This run uses the ASAP7 PDK with modified .lib files. The gates' delay, capacitance and power values were changed, so the results differ from those of the original ASAP7. The other PDK files (.lef, .gds, wire RC) are unchanged.

$ cat src/rtl/pe_row_acc_if.sv
// Handshake and weight-load bundle for pe_row_acc.
// The block sits on the slave modport; the feeder/consumer side uses master.
interface pe_row_acc_if #(
    parameter int DATA_BW   = 8,
    parameter int WEIGHT_BW = 8,
    parameter int LANES     = 8,
    parameter int PSUM_BW   = 20
) ();
    logic                            w_load;
    logic [WEIGHT_BW*LANES-1:0]      w_in;
    logic                            w_swap;
    logic                            in_valid;
    logic                            in_ready;
    logic [DATA_BW*LANES-1:0]        data_in;
    logic                            out_valid;
    logic                            out_ready;
    logic signed [PSUM_BW-1:0]       data_out;
    logic                            sat_flag;

    modport master (
        output w_load, w_in, w_swap, in_valid, data_in, out_ready,
        input  in_ready, out_valid, data_out, sat_flag
    );

    modport slave (
        input  w_load, w_in, w_swap, in_valid, data_in, out_ready,
        output in_ready, out_valid, data_out, sat_flag
    );
endinterface

$ cat src/rtl/pe_row_acc.sv
// Pipelined row PE: LANES-wide signed dot product accumulated over TILES vectors.
// Define PE_ROW_ACC_SAT_EN to saturate the output reduction instead of wrapping.
module pe_row_acc #(
    parameter int DATA_BW   = 8,
    parameter int WEIGHT_BW = 8,
    parameter int LANES     = 8,
    parameter int TILES     = 4,
    parameter int PSUM_BW   = 20
) (
    input  logic         clk,
    input  logic         rst,
    pe_row_acc_if.slave  bus
);
    localparam int PROD_W = DATA_BW + WEIGHT_BW;
    localparam int SUM_W  = PROD_W + $clog2(LANES);
    localparam int ACC_W  = SUM_W + $clog2(TILES);
    localparam int TILE_W = (TILES > 1) ? $clog2(TILES) : 1;

    logic [WEIGHT_BW*LANES-1:0] shadow_w;
    logic [WEIGHT_BW*LANES-1:0] active_w;
    logic signed [PROD_W-1:0]   prod_next [LANES];
    logic signed [PROD_W-1:0]   prod      [LANES];
    logic signed [SUM_W-1:0]    tree_sum;
    logic signed [SUM_W-1:0]    s2_sum;
    logic signed [ACC_W-1:0]    acc;
    logic [TILE_W-1:0]          tile;
    logic                       s1_valid;
    logic                       s2_valid;
    logic                       acc_done;
    logic                       advance;
    logic                       accept;
    logic                       last_tile;
    logic signed [PSUM_BW-1:0]  reduced;

    // A held result blocks the whole pipeline, so no stage can overrun the output.
    assign advance      = !(bus.out_valid && !bus.out_ready);
    assign bus.in_ready = advance;
    assign accept       = bus.in_valid && advance;
    assign last_tile    = (tile == TILE_W'(TILES - 1));

    always_ff @(posedge clk or posedge rst) begin
        if (rst) begin
            shadow_w <= '0;
            active_w <= '0;
        end else begin
            if (bus.w_load) shadow_w <= bus.w_in;
            if (bus.w_swap) active_w <= shadow_w;
        end
    end

    always_comb begin
        for (int i = 0; i < LANES; i++) begin
            prod_next[i] = PROD_W'($signed(bus.data_in[i*DATA_BW +: DATA_BW]))
                         * PROD_W'($signed(active_w[i*WEIGHT_BW +: WEIGHT_BW]));
        end
    end

    always_comb begin
        tree_sum = '0;
        for (int i = 0; i < LANES; i++) begin
            tree_sum = tree_sum + SUM_W'(prod[i]);
        end
    end

    always_ff @(posedge clk or posedge rst) begin
        if (rst) begin
            s1_valid <= 1'b0;
            s2_valid <= 1'b0;
            acc_done <= 1'b0;
            s2_sum   <= '0;
            acc      <= '0;
            tile     <= '0;
            for (int i = 0; i < LANES; i++) prod[i] <= '0;
        end else if (advance) begin
            s1_valid <= bus.in_valid;
            if (accept) begin
                for (int i = 0; i < LANES; i++) prod[i] <= prod_next[i];
            end
            s2_valid <= s1_valid;
            if (s1_valid) s2_sum <= tree_sum;
            acc_done <= s2_valid && last_tile;
            if (s2_valid) begin
                acc  <= (tile == '0) ? ACC_W'(s2_sum) : acc + ACC_W'(s2_sum);
                tile <= last_tile ? '0 : tile + TILE_W'(1);
            end
        end
    end

`ifdef PE_ROW_ACC_SAT_EN
    localparam int EXT_W = (ACC_W > PSUM_BW) ? ACC_W : PSUM_BW;
    localparam logic signed [EXT_W-1:0] SAT_MAX = EXT_W'({1'b0, {(PSUM_BW-1){1'b1}}});
    localparam logic signed [EXT_W-1:0] SAT_MIN = EXT_W'($signed({1'b1, {(PSUM_BW-1){1'b0}}}));

    logic signed [EXT_W-1:0] acc_ext;
    logic                    reduced_sat;
    logic                    sat_q;

    always_comb begin
        acc_ext     = EXT_W'(acc);
        reduced     = acc_ext[PSUM_BW-1:0];
        reduced_sat = 1'b0;
        if (acc_ext > SAT_MAX) begin
            reduced     = SAT_MAX[PSUM_BW-1:0];
            reduced_sat = 1'b1;
        end else if (acc_ext < SAT_MIN) begin
            reduced     = SAT_MIN[PSUM_BW-1:0];
            reduced_sat = 1'b1;
        end
    end

    always_ff @(posedge clk or posedge rst) begin
        if (rst) begin
            sat_q <= 1'b0;
        end else if (advance && acc_done) begin
            sat_q <= reduced_sat;
        end
    end

    assign bus.sat_flag = sat_q;
`else
    assign reduced      = PSUM_BW'(acc);
    assign bus.sat_flag = 1'b0;
`endif

    // When advancing, any valid result is being taken, so out_valid drops unless refilled.
    always_ff @(posedge clk or posedge rst) begin
        if (rst) begin
            bus.out_valid <= 1'b0;
            bus.data_out  <= '0;
        end else if (advance) begin
            if (acc_done) begin
                bus.out_valid <= 1'b1;
                bus.data_out  <= reduced;
            end else begin
                bus.out_valid <= 1'b0;
            end
        end
    end
endmodule

$ cat src/flat_wrapper.sv
// flat-port wrapper written by rule: the top's interface ports become plain ports
module pe_row_acc_flat 
#(
    parameter int DATA_BW   = 8,
    parameter int WEIGHT_BW = 8,
    parameter int LANES     = 8,
    parameter int TILES     = 4,
    parameter int PSUM_BW   = 20
)
  (clk, rst, bus_w_load, bus_w_in, bus_w_swap, bus_in_valid, bus_data_in, bus_out_ready, bus_in_ready, bus_out_valid, bus_data_out, bus_sat_flag);
  pe_row_acc_if #(.DATA_BW(DATA_BW), .WEIGHT_BW(WEIGHT_BW), .LANES(LANES), .PSUM_BW(PSUM_BW)) bus_i ();
  input  logic clk;
  input  logic rst;
  input wire logic [$bits(bus_i.w_load)-1:0] bus_w_load;
  input wire logic [$bits(bus_i.w_in)-1:0] bus_w_in;
  input wire logic [$bits(bus_i.w_swap)-1:0] bus_w_swap;
  input wire logic [$bits(bus_i.in_valid)-1:0] bus_in_valid;
  input wire logic [$bits(bus_i.data_in)-1:0] bus_data_in;
  input wire logic [$bits(bus_i.out_ready)-1:0] bus_out_ready;
  output wire logic [$bits(bus_i.in_ready)-1:0] bus_in_ready;
  output wire logic [$bits(bus_i.out_valid)-1:0] bus_out_valid;
  output wire logic [$bits(bus_i.data_out)-1:0] bus_data_out;
  output wire logic [$bits(bus_i.sat_flag)-1:0] bus_sat_flag;
  assign bus_i.w_load = bus_w_load;
  assign bus_i.w_in = bus_w_in;
  assign bus_i.w_swap = bus_w_swap;
  assign bus_i.in_valid = bus_in_valid;
  assign bus_i.data_in = bus_data_in;
  assign bus_i.out_ready = bus_out_ready;
  assign bus_in_ready = bus_i.in_ready;
  assign bus_out_valid = bus_i.out_valid;
  assign bus_data_out = bus_i.data_out;
  assign bus_sat_flag = bus_i.sat_flag;
  pe_row_acc #(.DATA_BW(DATA_BW), .WEIGHT_BW(WEIGHT_BW), .LANES(LANES), .TILES(TILES), .PSUM_BW(PSUM_BW)) u_core (.clk(clk), .rst(rst), .bus(bus_i));
endmodule
$ cat config.mk
export PLATFORM = asap7
export DESIGN_NAME = pe_row_acc_flat
export DESIGN_NICKNAME = d
export VERILOG_FILES = /design/src/rtl/pe_row_acc_if.sv /design/src/rtl/pe_row_acc.sv /design/src/flat_wrapper.sv
export SDC_FILE = /design/constraint.sdc
export NUM_CORES = 2
export LEC_CHECK = 0
export BUFFER_PORTS_ARGS = -buffer_cell BUFx3_ASAP7_75t_R
export CAP_MARGIN = 20
export CORE_AREA = 1.5 1.5 47.9 48.1
export CORNER = TC
export CTS_BUF_LIST = BUFx4_ASAP7_75t_R
export DETAILED_ROUTE_END_ITERATION = 7
export DIE_AREA = 0 0 49.4 49.6
export HOLD_SLACK_MARGIN = 3.0
export PLACE_DENSITY = 0.5
export REMOVE_ABC_BUFFERS = 1
export SLEW_MARGIN = 40
export SYNTH_ARGS = -nofsm -noshare
export SYNTH_HDL_FRONTEND = slang
export SYNTH_SLANG_ARGS = --single-unit
export TC_NLDM_LIB_FILES = /design/modified/asap7sc7p5t_AO_RVT_TT_nldm_211120.lib /design/modified/asap7sc7p5t_INVBUF_RVT_TT_nldm_220122.lib /design/modified/asap7sc7p5t_OA_RVT_TT_nldm_211120.lib /design/modified/asap7sc7p5t_SIMPLE_RVT_TT_nldm_211120.lib /design/modified/asap7sc7p5t_SEQ_RVT_TT_nldm_220123.lib
$ cat constraint.sdc
# times in ps, capacitances in fF
create_clock -name clk -period 1290 [get_ports clk]
set_input_delay 129 -clock clk [delete_from_list [all_inputs] [get_ports clk]]
set_output_delay 129 -clock clk [all_outputs]
set_load 1 [all_outputs]
$ cat asap7_excerpts/config.mk
# From asap7/config.mk (excerpt)
# The design's config.mk overrides what is set with ?=.
export DONT_USE_CELLS          = *x1p*_ASAP7* *xp*_ASAP7*
export DONT_USE_CELLS          += SDF* ICG*
export IO_PLACER_H             ?= M4
export IO_PLACER_V             ?= M5
export PLACE_DENSITY ?= 0.60
export MIN_ROUTING_LAYER       ?= M2
export MIN_CLK_ROUTING_LAYER   ?= M4
export MAX_ROUTING_LAYER       ?= M7
$ cat asap7_excerpts/tech.lef
# From asap7/lef/asap7_tech_1x_201209.lef (excerpt)
LAYER M1
  TYPE ROUTING ;
  DIRECTION VERTICAL ;
  PITCH 0.036 ;
  WIDTH 0.018 ;
END M1
LAYER M2
  TYPE ROUTING ;
  DIRECTION HORIZONTAL ;
  WIDTH 0.018 ;
  PITCH 0.045 0.036 ;
END M2
LAYER M3
  TYPE ROUTING ;
  DIRECTION VERTICAL ;
  PITCH 0.036 ;
  WIDTH 0.018 ;
END M3
LAYER M4
  TYPE ROUTING ;
  DIRECTION HORIZONTAL ;
  PITCH 0.048 ;
  WIDTH 0.024 ;
END M4
LAYER M5
  TYPE ROUTING ;
  DIRECTION VERTICAL ;
  PITCH 0.048 ;
  WIDTH 0.024 ;
END M5
LAYER M6
  TYPE ROUTING ;
  DIRECTION HORIZONTAL ;
  PITCH 0.064 ;
  WIDTH 0.032 ;
END M6
LAYER M7
  TYPE ROUTING ;
  DIRECTION VERTICAL ;
  PITCH 0.064 ;
  WIDTH 0.032 ;
  TYPE ROUTING ;
  DIRECTION VERTICAL ;
END M7
# From asap7/lef/asap7sc7p5t_28_R_1x_220121a.lef (excerpt)
SITE asap7sc7p5t
  CLASS CORE ;
  SIZE 0.054 BY 0.270 ;
END asap7sc7p5t
$ cat asap7_excerpts/setRC.tcl
# From asap7/setRC.tcl (excerpt)
# kohm/um and fF/um, for estimates until the routed wires are extracted.
set_layer_rc -layer M2 -resistance 4.62311E-02 -capacitance 1.84542E-01
set_layer_rc -layer M3 -resistance 3.63251E-02 -capacitance 1.53955E-01
set_layer_rc -layer M4 -resistance 2.03083E-02 -capacitance 1.89434E-01
set_layer_rc -layer M5 -resistance 1.93005E-02 -capacitance 1.71593E-01
set_layer_rc -layer M6 -resistance 1.18619E-02 -capacitance 1.76146E-01
set_layer_rc -layer M7 -resistance 1.25311E-02 -capacitance 1.47030E-01
set_wire_rc -signal -resistance 3.23151E-02 -capacitance 1.73323E-01
set_wire_rc -clock -resistance 5.13971E-02 -capacitance 1.44549E-01
$ cat asap7_excerpts/modified/cells.lib
/* modified .lib: these are not the original PDK's values */
/* Excerpt of the modified library that the flow read. Cells: for some kinds of gate, the type with
   the most total area after synthesis. Some cells of the worst setup path after layout are
   included. Delay tables are given for some arcs of that path, cut to the rows and columns near its
   slews and loads. Where several tables fit an arc's edges, the slowest sets its delay; tables that
   set no delay on this path are left out. The other tables are samples, cut to their first index
   points. Units and nominal conditions, the same in each file, are given once. Everything else is
   left out. */
/* /design/modified/asap7sc7p5t_AO_RVT_TT_nldm_211120.lib (modified) */
library (asap7sc7p5t_AO_RVT_TT_nldm_211120) {
  delay_model : table_lookup;
  capacitive_load_unit (1,ff);
  leakage_power_unit : "1pW";
  time_unit : "1ps";
  voltage_unit : "1V";
  nom_voltage : 0.7;
  lu_table_template (delay_template_7x7_x1) {
    variable_1 : input_net_transition;
    variable_2 : total_output_net_capacitance;
  }
  cell (AO21x1_ASAP7_75t_R) {
    area : 0.08748;
    leakage_power () {
      value : 156.52;
    }
    pin (Y) {
      direction : output;
      function : "(A1 * A2) + (B)";
    }
    pin (A1) {
      direction : input;
      capacitance : 0.472621;
    }
    pin (A2) {
      direction : input;
      capacitance : 0.484517;
    }
    pin (B) {
      direction : input;
      capacitance : 0.485126;
    }
  }
  cell (AOI221x1_ASAP7_75t_R) {
    area : 0.20412;
    pin (Y) {
      direction : output;
      function : "(!A1 * !B1 * !C) + (!A1 * !B2 * !C) + (!A2 * !B1 * !C) + (!A2 * !B2 * !C)";
      timing () {
        related_pin : "B2";
        timing_sense : negative_unate;
        timing_type : combinational;
        when : "(A1 * !A2 * B1 * !C)";
        cell_fall (delay_template_7x7_x1) {
          index_1 ("5, 10, 20");
          index_2 ("0.72, 1.44");
          values ( \
            "10.042, 13.3105", \
            "10.9089, 14.216", \
            "12.6396, 15.9809" \
          );
        }
      }
    }
    pin (A1) {
      direction : input;
      capacitance : 0.749935;
    }
    pin (A2) {
      direction : input;
      capacitance : 0.710143;
    }
    pin (B1) {
      direction : input;
      capacitance : 0.749666;
    }
    pin (B2) {
      direction : input;
      capacitance : 0.714939;
    }
    pin (C) {
      direction : input;
      capacitance : 0.738866;
    }
  }
}
/* /design/modified/asap7sc7p5t_INVBUF_RVT_TT_nldm_220122.lib (modified) */
library (asap7sc7p5t_INVBUF_RVT_TT_nldm_211120) {
  lu_table_template (delay_template_7x7_x1) {
    variable_1 : input_net_transition;
    variable_2 : total_output_net_capacitance;
  }
  cell (BUFx2_ASAP7_75t_R) {
    area : 0.0729;
    leakage_power () {
      value : 111.869;
    }
    pin (Y) {
      direction : output;
      function : "A";
      timing () {
        related_pin : "A";
        timing_sense : positive_unate;
        timing_type : combinational;
        cell_rise (delay_template_7x7_x1) {
          index_1 ("5, 10");
          index_2 ("1.44, 2.88, 5.76");
          values ( \
            "21.938, 26.2332, 33.9731", \
            "24.2409, 28.4458, 36.3276" \
          );
        }
      }
    }
    pin (A) {
      direction : input;
      capacitance : 0.406052;
    }
  }
  cell (INVx1_ASAP7_75t_R) {
    area : 0.04374;
    leakage_power () {
      value : 39.9039;
    }
    pin (Y) {
      direction : output;
      function : "!A";
      timing () {
        related_pin : "A";
        timing_sense : negative_unate;
        timing_type : combinational;
        cell_fall (delay_template_7x7_x1) {
          index_1 ("10, 20");
          index_2 ("1.44, 2.88, 5.76");
          values ( \
            "10.6676, 15.5786, 25.3567", \
            "14.043, 19.3218, 29.0818" \
          );
        }
      }
    }
    pin (A) {
      direction : input;
      capacitance : 0.415352;
    }
  }
}
/* /design/modified/asap7sc7p5t_OA_RVT_TT_nldm_211120.lib (modified) */
library (asap7sc7p5t_OA_RVT_TT_nldm_211120) {
  lu_table_template (delay_template_7x7_x1) {
    variable_1 : input_net_transition;
    variable_2 : total_output_net_capacitance;
  }
  cell (OA21x2_ASAP7_75t_R) {
    area : 0.10206;
    leakage_power () {
      value : 188.491;
    }
    pin (Y) {
      direction : output;
      function : "(A1 * B) + (A2 * B)";
    }
    pin (A1) {
      direction : input;
      capacitance : 0.366091;
    }
    pin (A2) {
      direction : input;
      capacitance : 0.386028;
    }
    pin (B) {
      direction : input;
      capacitance : 0.377952;
    }
  }
  cell (OA31x2_ASAP7_75t_R) {
    area : 0.2187;
    pin (Y) {
      direction : output;
      function : "(A1 * B1) + (A2 * B1) + (A3 * B1)";
      timing () {
        related_pin : "B1";
        timing_sense : positive_unate;
        timing_type : combinational;
        when : "(A1 * !A2 * !A3)";
        cell_fall (delay_template_7x7_x1) {
          index_1 ("10, 20, 40");
          index_2 ("1.44, 2.88");
          values ( \
            "31.8075, 36.4851", \
            "36.086, 40.7473", \
            "44.4362, 49.1009" \
          );
        }
      }
    }
    pin (A1) {
      direction : input;
      capacitance : 0.581959;
    }
    pin (A2) {
      direction : input;
      capacitance : 0.584969;
    }
    pin (A3) {
      direction : input;
      capacitance : 0.702002;
    }
    pin (B1) {
      direction : input;
      capacitance : 0.331188;
    }
  }
}
/* /design/modified/asap7sc7p5t_SIMPLE_RVT_TT_nldm_211120.lib (modified) */
library (asap7sc7p5t_SIMPLE_RVT_TT_nldm_211120) {
  lu_table_template (delay_template_7x7_x1) {
    variable_1 : input_net_transition;
    variable_2 : total_output_net_capacitance;
  }
  power_lut_template (power_template_7x7_x1) {
    variable_1 : input_transition_time;
    variable_2 : total_output_net_capacitance;
  }
  cell (AND2x2_ASAP7_75t_R) {
    area : 0.08748;
    leakage_power () {
      value : 185.735;
    }
    pin (Y) {
      direction : output;
      function : "(A * B)";
      timing () {
        related_pin : "A";
        timing_sense : positive_unate;
        timing_type : combinational;
        cell_rise (delay_template_7x7_x1) {
          index_1 ("5, 10");
          index_2 ("1.44, 2.88, 5.76");
          values ( \
            "17.0708, 20.2186, 25.6877", \
            "18.1349, 21.2732, 26.7634" \
          );
        }
      }
    }
    pin (A) {
      direction : input;
      capacitance : 0.318995;
    }
    pin (B) {
      direction : input;
      capacitance : 0.347373;
    }
  }
  cell (FAx1_ASAP7_75t_R) {
    area : 0.20412;
    leakage_power () {
      value : 188.848;
    }
    pin (CON) {
      direction : output;
      function : "(!A * !B) + (!A * !CI) + (!B * !CI)";
      internal_power () {
        related_pin : "CI";
        when : "(!A * B)";
        rise_power (power_template_7x7_x1) {
          index_1 ("5, 10");
          index_2 ("0.72, 1.44");
          values ( \
            "0.170634, 0.171296", \
            "0.169427, 0.17001" \
          );
        }
      }
    }
    pin (SN) {
      direction : output;
      function : "(A * B * !CI) + (A * !B * CI) + (!A * B * CI) + (!A * !B * !CI)";
      timing () {
        related_pin : "B";
        timing_sense : positive_unate;
        timing_type : combinational;
        when : "(!A * CI)";
        cell_fall (delay_template_7x7_x1) {
          index_1 ("20, 40, 80, 160");
          index_2 ("0.72, 1.44, 2.88, 5.76");
          values ( \
            "48.147, 64.4714, 96.0091, 158.879", \
            "55.4146, 71.5024, 103.059, 165.697", \
            "68.124, 85.977, 118.908, 181.328", \
            "85.6075, 106.926, 144.903, 211.591" \
          );
        }
      }
    }
    pin (A) {
      direction : input;
      capacitance : 1.24233;
    }
    pin (B) {
      direction : input;
      capacitance : 1.35776;
    }
    pin (CI) {
      direction : input;
      capacitance : 1.01623;
    }
  }
  cell (NAND2x1_ASAP7_75t_R) {
    area : 0.08748;
    leakage_power () {
      value : 68.4266;
    }
    pin (Y) {
      direction : output;
      function : "(!A) + (!B)";
      timing () {
        related_pin : "A";
        timing_sense : negative_unate;
        timing_type : combinational;
        cell_rise (delay_template_7x7_x1) {
          index_1 ("5, 10");
          index_2 ("0.72, 1.44");
          values ( \
            "9.33939, 12.0072", \
            "10.8833, 13.6386" \
          );
        }
      }
    }
    pin (A) {
      direction : input;
      capacitance : 0.663423;
    }
    pin (B) {
      direction : input;
      capacitance : 0.663522;
    }
  }
  cell (NOR2x1_ASAP7_75t_R) {
    area : 0.08748;
    leakage_power () {
      value : 73.8565;
    }
    pin (Y) {
      direction : output;
      function : "(!A * !B)";
      timing () {
        related_pin : "A";
        timing_sense : negative_unate;
        timing_type : combinational;
        cell_rise (delay_template_7x7_x1) {
          index_1 ("5, 10, 20");
          index_2 ("0.72, 1.44, 2.88");
          values ( \
            "11.5852, 15.0874, 21.9867", \
            "13.4621, 16.9919, 23.9271", \
            "16.4421, 20.3699, 27.3423" \
          );
        }
      }
    }
    pin (A) {
      direction : input;
      capacitance : 1.00136;
    }
    pin (B) {
      direction : input;
      capacitance : 1.01718;
    }
  }
  cell (OR3x1_ASAP7_75t_R) {
    area : 0.08748;
    leakage_power () {
      value : 80.0171;
    }
    pin (Y) {
      direction : output;
      function : "(A) + (B) + (C)";
      timing () {
        related_pin : "A";
        timing_sense : positive_unate;
        timing_type : combinational;
        cell_fall (delay_template_7x7_x1) {
          index_1 ("5, 10, 20");
          index_2 ("0.72, 1.44");
          values ( \
            "24.9734, 28.4602", \
            "25.982, 29.4699", \
            "28.7662, 32.2456" \
          );
        }
      }
    }
    pin (A) {
      direction : input;
      capacitance : 0.425886;
    }
    pin (B) {
      direction : input;
      capacitance : 0.398205;
    }
    pin (C) {
      direction : input;
      capacitance : 0.398411;
    }
  }
  cell (TIEHIx1_ASAP7_75t_R) {
    area : 0.04374;
    leakage_power () {
      value : 0.701466;
    }
    pin (H) {
      direction : output;
      function : "1";
    }
  }
  cell (XNOR2x2_ASAP7_75t_R) {
    area : 0.16038;
    leakage_power () {
      value : 274.383;
    }
    pin (Y) {
      direction : output;
      function : "(A * B) + (!A * !B)";
      timing () {
        related_pin : "A";
        timing_sense : negative_unate;
        timing_type : combinational;
        when : "!B";
        cell_rise (delay_template_7x7_x1) {
          index_1 ("10, 20, 40");
          index_2 ("1.44, 2.88, 5.76");
          values ( \
            "21.496, 23.8455, 28.1202", \
            "23.295, 25.642, 29.9104", \
            "26.2028, 28.5568, 32.8292" \
          );
        }
      }
      internal_power () {
        related_pin : "B";
        when : "!A";
        rise_power (power_template_7x7_x1) {
          index_1 ("5, 10");
          index_2 ("1.44, 2.88, 5.76");
          values ( \
            "0.514176, 0.522405, 0.530493", \
            "0.510019, 0.517907, 0.525698" \
          );
        }
      }
    }
    pin (A) {
      direction : input;
      capacitance : 0.826757;
    }
    pin (B) {
      direction : input;
      capacitance : 0.799296;
    }
  }
}
/* /design/modified/asap7sc7p5t_SEQ_RVT_TT_nldm_220123.lib (modified) */
library (asap7sc7p5t_SEQ_RVT_TT_nldm_220123) {
  lu_table_template (delay_template_7x7) {
    variable_1 : input_net_transition;
    variable_2 : total_output_net_capacitance;
  }
  power_lut_template (passive_power_template_7x1) {
    variable_1 : input_transition_time;
  }
  cell (DFFASRHQNx1_ASAP7_75t_R) {
    area : 0.37908;
    leakage_power () {
      value : 305.868;
    }
    pin (QN) {
      direction : output;
      function : "IQN";
      timing () {
        related_pin : "CLK";
        timing_sense : non_unate;
        timing_type : rising_edge;
        cell_rise (delay_template_7x7) {
          index_1 ("10, 20");
          index_2 ("0.72, 1.44");
          values ( \
            "57.2516, 62.8512", \
            "60.8754, 66.4938" \
          );
        }
      }
    }
    pin (CLK) {
      direction : input;
      capacitance : 0.435125;
      internal_power () {
        when : "(!D * !RESETN * !SETN * !QN)";
        rise_power (passive_power_template_7x1) {
          index_1 ("5, 10");
          values ( \
            "0.315077, 0.311647" \
          );
        }
      }
    }
    pin (D) {
      direction : input;
      capacitance : 0.527978;
    }
    pin (RESETN) {
      direction : input;
      capacitance : 0.695403;
    }
    pin (SETN) {
      direction : input;
      capacitance : 1.01468;
    }
    ff (IQN,IQNN) {
      clear : "!SETN";
      clocked_on : "CLK";
      next_state : "!D";
      preset : "!RESETN";
    }
  }
}
Results with the modified .lib:
# The excerpt's cells in the synthesized netlist
[synth_cell_usage]
columns = ["cell_type", "n", "area_um2"]
rows = [
  ["DFFASRHQNx1", 321, 121.685],
  ["FAx1", 476, 97.161],
  ["XNOR2x2", 244, 39.133],
  ["BUFx2", 497, 36.231],
  ["INVx1", 822, 35.954],
  ["AND2x2", 374, 32.718],
  ["NAND2x1", 318, 27.819],
  ["OA21x2", 255, 26.025],
  ["NOR2x1", 164, 14.347],
  ["AO21x1", 146, 12.772],
  ["OR3x1", 64, 5.599],
  ["OA31x2", 3, 0.656],
  ["AOI221x1", 3, 0.612],
  ["TIEHIx1", 1, 0.044],
  ["other types (34)", 680, 83.310],
  ["total", 4368, 534.065],
]

# Worst setup path after layout, arc by arc
# Extracted parasitics: loads include the wires, and delays are computed at the effective capacitance, not at the whole load.
[layout_launch]
path_kind = "register -> register"
launch_clk_at_ps = 147.0
[layout_arcs]
columns = ["cell_type", "arc", "edges", "wire_delay_in_ps", "input_slew_ps", "fanout", "load_fF", "cell_delay_ps", "t_out_ps"]
rows = [
  ["DFFASRHQNx1", "CLK -> QN", "rise -> rise", 0.0, 19.4, 1, 0.48, 58.8, 205.8],
  ["INVx1", "A -> Y", "rise -> fall", 0.0, 17.5, 2, 2.06, 15.4, 221.2],
  ["FAx1", "B -> CON", "fall -> rise", 0.1, 19.0, 3, 2.40, 44.9, 266.2],
  ["FAx1", "CON -> SN", "rise -> fall", 0.0, 70.6, 2, 1.99, 38.1, 304.3],
  ["FAx1", "B -> CON", "fall -> rise", 0.2, 73.9, 2, 1.55, 56.2, 360.6],
  ["MAJx2", "C -> Y", "rise -> rise", 0.1, 67.0, 2, 1.82, 42.6, 403.3],
  ["AOI221x1", "B2 -> Y", "rise -> fall", 0.2, 17.6, 1, 0.51, 11.3, 414.8],
  ["OA22x2", "B1 -> Y", "fall -> fall", 0.0, 18.9, 3, 2.77, 37.3, 452.1],
  ["XNOR2x2", "A -> Y", "fall -> rise", 0.3, 21.3, 1, 1.14, 23.0, 475.3],
  ["FAx1", "CI -> SN", "rise -> fall", 0.1, 7.9, 1, 1.57, 62.7, 538.2],
  ["FAx1", "B -> SN", "fall -> fall", 0.1, 59.3, 1, 1.39, 77.2, 615.5],
  ["FAx1", "B -> SN", "fall -> fall", 0.1, 54.1, 5, 4.23, 136.5, 752.0],
  ["OA22x2", "A2 -> Y", "fall -> fall", 0.4, 147.7, 3, 1.30, 61.6, 814.0],
  ["OA211x2", "C -> Y", "fall -> fall", 0.1, 17.6, 1, 0.64, 44.1, 858.1],
  ["OA31x2", "B1 -> Y", "fall -> fall", 0.1, 16.8, 2, 1.05, 33.5, 891.6],
  ["OR3x1", "A -> Y", "fall -> fall", 0.1, 13.4, 2, 1.29, 29.6, 921.3],
  ["OA211x2", "A1 -> Y", "fall -> fall", 0.1, 15.4, 2, 1.17, 37.7, 959.1],
  ["AO221x1", "C -> Y", "fall -> fall", 0.1, 16.2, 1, 0.39, 23.4, 982.7],
  ["OA211x2", "B -> Y", "fall -> fall", 0.0, 7.5, 2, 1.97, 42.3, 1025.0],
  ["MAJx2", "C -> Y", "fall -> fall", 0.2, 22.5, 1, 0.71, 35.6, 1060.8],
  ["MAJx2", "C -> Y", "fall -> fall", 0.0, 15.5, 1, 0.99, 34.1, 1095.0],
  ["XNOR2x2", "A -> Y", "fall -> rise", 0.1, 14.8, 1, 0.54, 20.9, 1116.0],
  ["AO21x1", "A2 -> Y", "rise -> rise", 0.0, 6.1, 1, 0.61, 12.8, 1128.8],
]
[layout_capture]
arrival_ps = 1128.8
required_time_ps = 1409.9
slack_ps = 281.1

Results with the modified .lib:
==> results.toml <==
[clock_network]
cts_sinks = 321
clock_tree.htree_level_count = 3
clock_transition_at_the_registers_of_the_reported_paths_ps = 19
cts_resized = 0
tritoncts.num_buffers = 81
cts-root-to-sink-buffers = 3
skew_pair_late_insertion_delay_ps = 148
buffer_cell_driving_the_clock_tree_root = "BUFx4_ASAP7_75t_R"
cts_tree = "done"

[outcome]
run_status = "finished clean"

[routing]
detail_route.wirelength_um = 11500
via_per_inst = 6.68
detailedRoute.firstIterationViolations = 822
route.detailed.drc = 0
detail_route.first_pass.iterations = 4
wl_per_cell_um = 2.28
route.vias.total = 33626
number_of_nets_still_failing_antenna_checks_after_routing = 0

[worst_hold_path]
holdCritStartpoint = "bus_w_in[40]"
min-delay-path-class = "in2reg"

[cells_and_area]
fin_nets = 5163
nFillCells = 9884
share_of_post_route_cells_with_drive_strength_above_1_pct = 36.5
areaGrowthSynthToFinish_pct = 4.91
final_core_util_pct = 26.0
antenna-diode-count = 0

[sta]
totalNegativeSetupSlack_ps = 0
report.final.hold_viol_count = 0
worst_pin_slew_ps = 219
grt_setup_unrepaired = "no"
slew_headroom_pct = 31.6
setup_viol = 0
timing.clock.skew_ps = 12.6
drv_slew = 0
achievable-frequency_mhz = 991
part_of_the_cycle_the_worst_path_needs_pct = 78.2
holdWs_ps = 30.1
tmin_final_ps = 1009

[flow_run]
timing.max_cap.violations = 0

[grt]
grt_first_pass_wirelength_um = 17900
maximum_number_of_pins_on_one_net_before_global_route_repair = 84
gr-total-overflow = 0
grtUsageTotal_pct = 5.69
first_global_vias = 32365

[synth]
yosys_most_used_dff = "DFFASRHQNx1_ASAP7_75t_R"
total_number_of_yosys_warnings = 1
synth.distinct_cells = 48
mappedNetlistArea_sq_um = 534
synth-async-reset-ratio_pct = 100
synth.avg_cell_area_sq_um = 0.122
seq_area_frac_synth_pct = 22.8
synth_cells = 4368
synth-seq-cells = 321

[placed_design]
io_buffer_count = 155
hpwlAfterDp_um = 9060
gp_congestion = 0.568

[setup_path]
setup.worst_path.end_class = "flop"
worst_setup_path_start_kind = "flop"
critical_path.reg2reg.startpoint = "u_core.prod[98]$_DFFE_PP0P_"
path_class = "reg2reg"
worst_ep_required_time_ps = 1410
crit_start = "u_core.prod[98]$_DFFE_PP0P_"
cp_arrival_ps = 1129
critical_path_peak_fanout = 5

[die]
start_util_pct = 24.8
die_area_sq_um = 2450
ios = 157
die_y_um = 49.6
die_w_um = 49.4
floorplan.rows = 172
fp.coreArea_sq_um = 2150
[cells in the final DEF, fill, tap and decap left out, types with 49 or more instances in the layout]
master                   netlist  layout
BUFx2_ASAP7_75t_R            497     110
AND2x2_ASAP7_75t_R           374     374
OR2x2_ASAP7_75t_R             49      49
OA21x2_ASAP7_75t_R           255     255
NOR2x1_ASAP7_75t_R           164     164
BUFx4_ASAP7_75t_R              2      83
FAx1_ASAP7_75t_R             476     476
INVx1_ASAP7_75t_R            822     845
OA211x2_ASAP7_75t_R           89      89
OR3x1_ASAP7_75t_R             64      64
XNOR2x2_ASAP7_75t_R          244     244
XOR2x2_ASAP7_75t_R           110     110
TIEHIx1_ASAP7_75t_R            1     321
AO21x1_ASAP7_75t_R           146     146
AND3x1_ASAP7_75t_R           121     121
BUFx3_ASAP7_75t_R              3     163
DFFASRHQNx1_ASAP7_75t_R      321     321
MAJx2_ASAP7_75t_R            124     124
NAND2x1_ASAP7_75t_R          318     318
[logic make-up after synthesis]
logic type                 after synthesis  synth area share [%]
other                                    2                0.0164
adders and majority gates              601                  21.3
xor gates and xnor gates               354                  10.6
and+or+nand+nor                       1129                  18.7
DFF                                    321                  22.8
AOI/OAI and AO/OA                      627                  12.7
buffers and inverters                 1334                  13.9
[synthesized netlist by cell type (3+ instances only)]
cell | number | area [sq um]
NOR2x1_ASAP7_75t_R | 164 | 14.3
AO22x1_ASAP7_75t_R | 5 | 0.656
AO221x1_ASAP7_75t_R | 11 | 1.60
OAI21x1_ASAP7_75t_R | 22 | 2.57
BUFx2_ASAP7_75t_R | 497 | 36.2
AOI211x1_ASAP7_75t_R | 3 | 0.525
XNOR2x2_ASAP7_75t_R | 244 | 39.1
OA31x2_ASAP7_75t_R | 3 | 0.656
OA22x2_ASAP7_75t_R | 9 | 1.31
OR4x1_ASAP7_75t_R | 5 | 0.510
BUFx6f_ASAP7_75t_R | 8 | 1.17
OA211x2_ASAP7_75t_R | 89 | 10.4
NOR3x1_ASAP7_75t_R | 8 | 1.28
OR2x2_ASAP7_75t_R | 49 | 4.29
DFFASRHQNx1_ASAP7_75t_R | 321 | 122
AOI21x1_ASAP7_75t_R | 45 | 5.25
MAJx2_ASAP7_75t_R | 124 | 16.3
AND3x1_ASAP7_75t_R | 121 | 10.6
OA21x2_ASAP7_75t_R | 255 | 26.0
NAND2x1_ASAP7_75t_R | 318 | 27.8
INVx1_ASAP7_75t_R | 822 | 36.0
XOR2x2_ASAP7_75t_R | 110 | 17.6
AO31x2_ASAP7_75t_R | 4 | 0.933
AND4x1_ASAP7_75t_R | 17 | 1.74
AO211x2_ASAP7_75t_R | 3 | 0.700
AO32x1_ASAP7_75t_R | 19 | 2.22
AO21x1_ASAP7_75t_R | 146 | 12.8
OR3x1_ASAP7_75t_R | 64 | 5.60
OAI22x1_ASAP7_75t_R | 5 | 0.729
AOI221x1_ASAP7_75t_R | 3 | 0.612
BUFx3_ASAP7_75t_R | 3 | 0.262
FAx1_ASAP7_75t_R | 476 | 97.2
AND2x2_ASAP7_75t_R | 374 | 32.7
[area by class of cell]
cell class              count  area [sq um]  share of cell area, %
multi-input cells        2711           338                   60.4
flip-flops and latches    321           122                   21.7
inverters                 822          36.0                   6.43
repair buffers            294          26.4                   4.72
tie cells                 322          14.1                   2.51
well taps                 431          12.6                   2.24
clock buffers              82          8.37                   1.49
clock inverters            53          2.90                  0.518
[worst paths after layout]
check | slack (ps) | cells past startpoint | to
min in group asynchronous | 33 | 4 | u_core.active_w[29]$_DFFE_PP0P_
max | 281 | 21 | u_core.s2_sum[17]$_DFFE_PP0P_
max in group asynchronous | 937 | 8 | u_core.bus.data_out[19]$_DFFE_PP0P_
min | 30 | 3 | u_core.shadow_w[40]$_DFFE_PP0P_
max reg2reg | 281 | 21 | u_core.s2_sum[17]$_DFFE_PP0P_
min reg2reg | 60 | 1 | u_core.prod[73]$_DFFE_PP0P_
[registers in the layout, summed over array words and instances, names as in the netlist]
signal and count:
u_core.prod 128, u_core.active_w 64, u_core.shadow_w 64, u_core.acc 20, u_core.bus.data_out 20, u_core.s2_sum 19
u_core.tile 2, u_core.acc_done 1, u_core.bus.out_valid 1, u_core.s1_valid 1, u_core.s2_valid 1
[worst max-delay path: stages, from the launching register on]
cell and delay [ps]:
DFFASRHQNx1_ASAP7_75t_R 59, INVx1_ASAP7_75t_R 15, FAx1_ASAP7_75t_R 83, FAx1_ASAP7_75t_R 56, MAJx2_ASAP7_75t_R 43, AOI221x1_ASAP7_75t_R 11
OA22x2_ASAP7_75t_R 37, XNOR2x2_ASAP7_75t_R 23, FAx1_ASAP7_75t_R 63, FAx1_ASAP7_75t_R 77, FAx1_ASAP7_75t_R 136, OA22x2_ASAP7_75t_R 62
OA211x2_ASAP7_75t_R 44, OA31x2_ASAP7_75t_R 33, OR3x1_ASAP7_75t_R 30, OA211x2_ASAP7_75t_R 38, AO221x1_ASAP7_75t_R 23, OA211x2_ASAP7_75t_R 42
MAJx2_ASAP7_75t_R 36, MAJx2_ASAP7_75t_R 34, XNOR2x2_ASAP7_75t_R 21, AO21x1_ASAP7_75t_R 13
[layer usage]
layer	track usage, %	wire length, um	vias up
M7	0	0	-
M5	1.69	448	0
M1	-	-	12119
M6	0	0	0
M3	11.5	5760	1208
M4	1.24	680	253
M2	13.3	4590	20046
[what timing repair did]
item,4_1_cts,5_1_grt
hold buffers,72,36
endpoints found under the hold margin,119,58
setup buffers,0,0
[stage by stage]
stage | setup slack (ps) | cell area [sq um] | cells
after global routing | 240 | 560 | 5036
after detailed placement | 295 | 540 | 4788
final | 281 | 560 | 5036
after floorplan | 286 | 510 | 4176
after CTS | 282 | 557 | 4995
after global placement | 301 | 538 | 4776
Power is left out: the tool's default activity adds up to more than one toggle a clock period on the data nets, which glitch-free logic cannot reach.
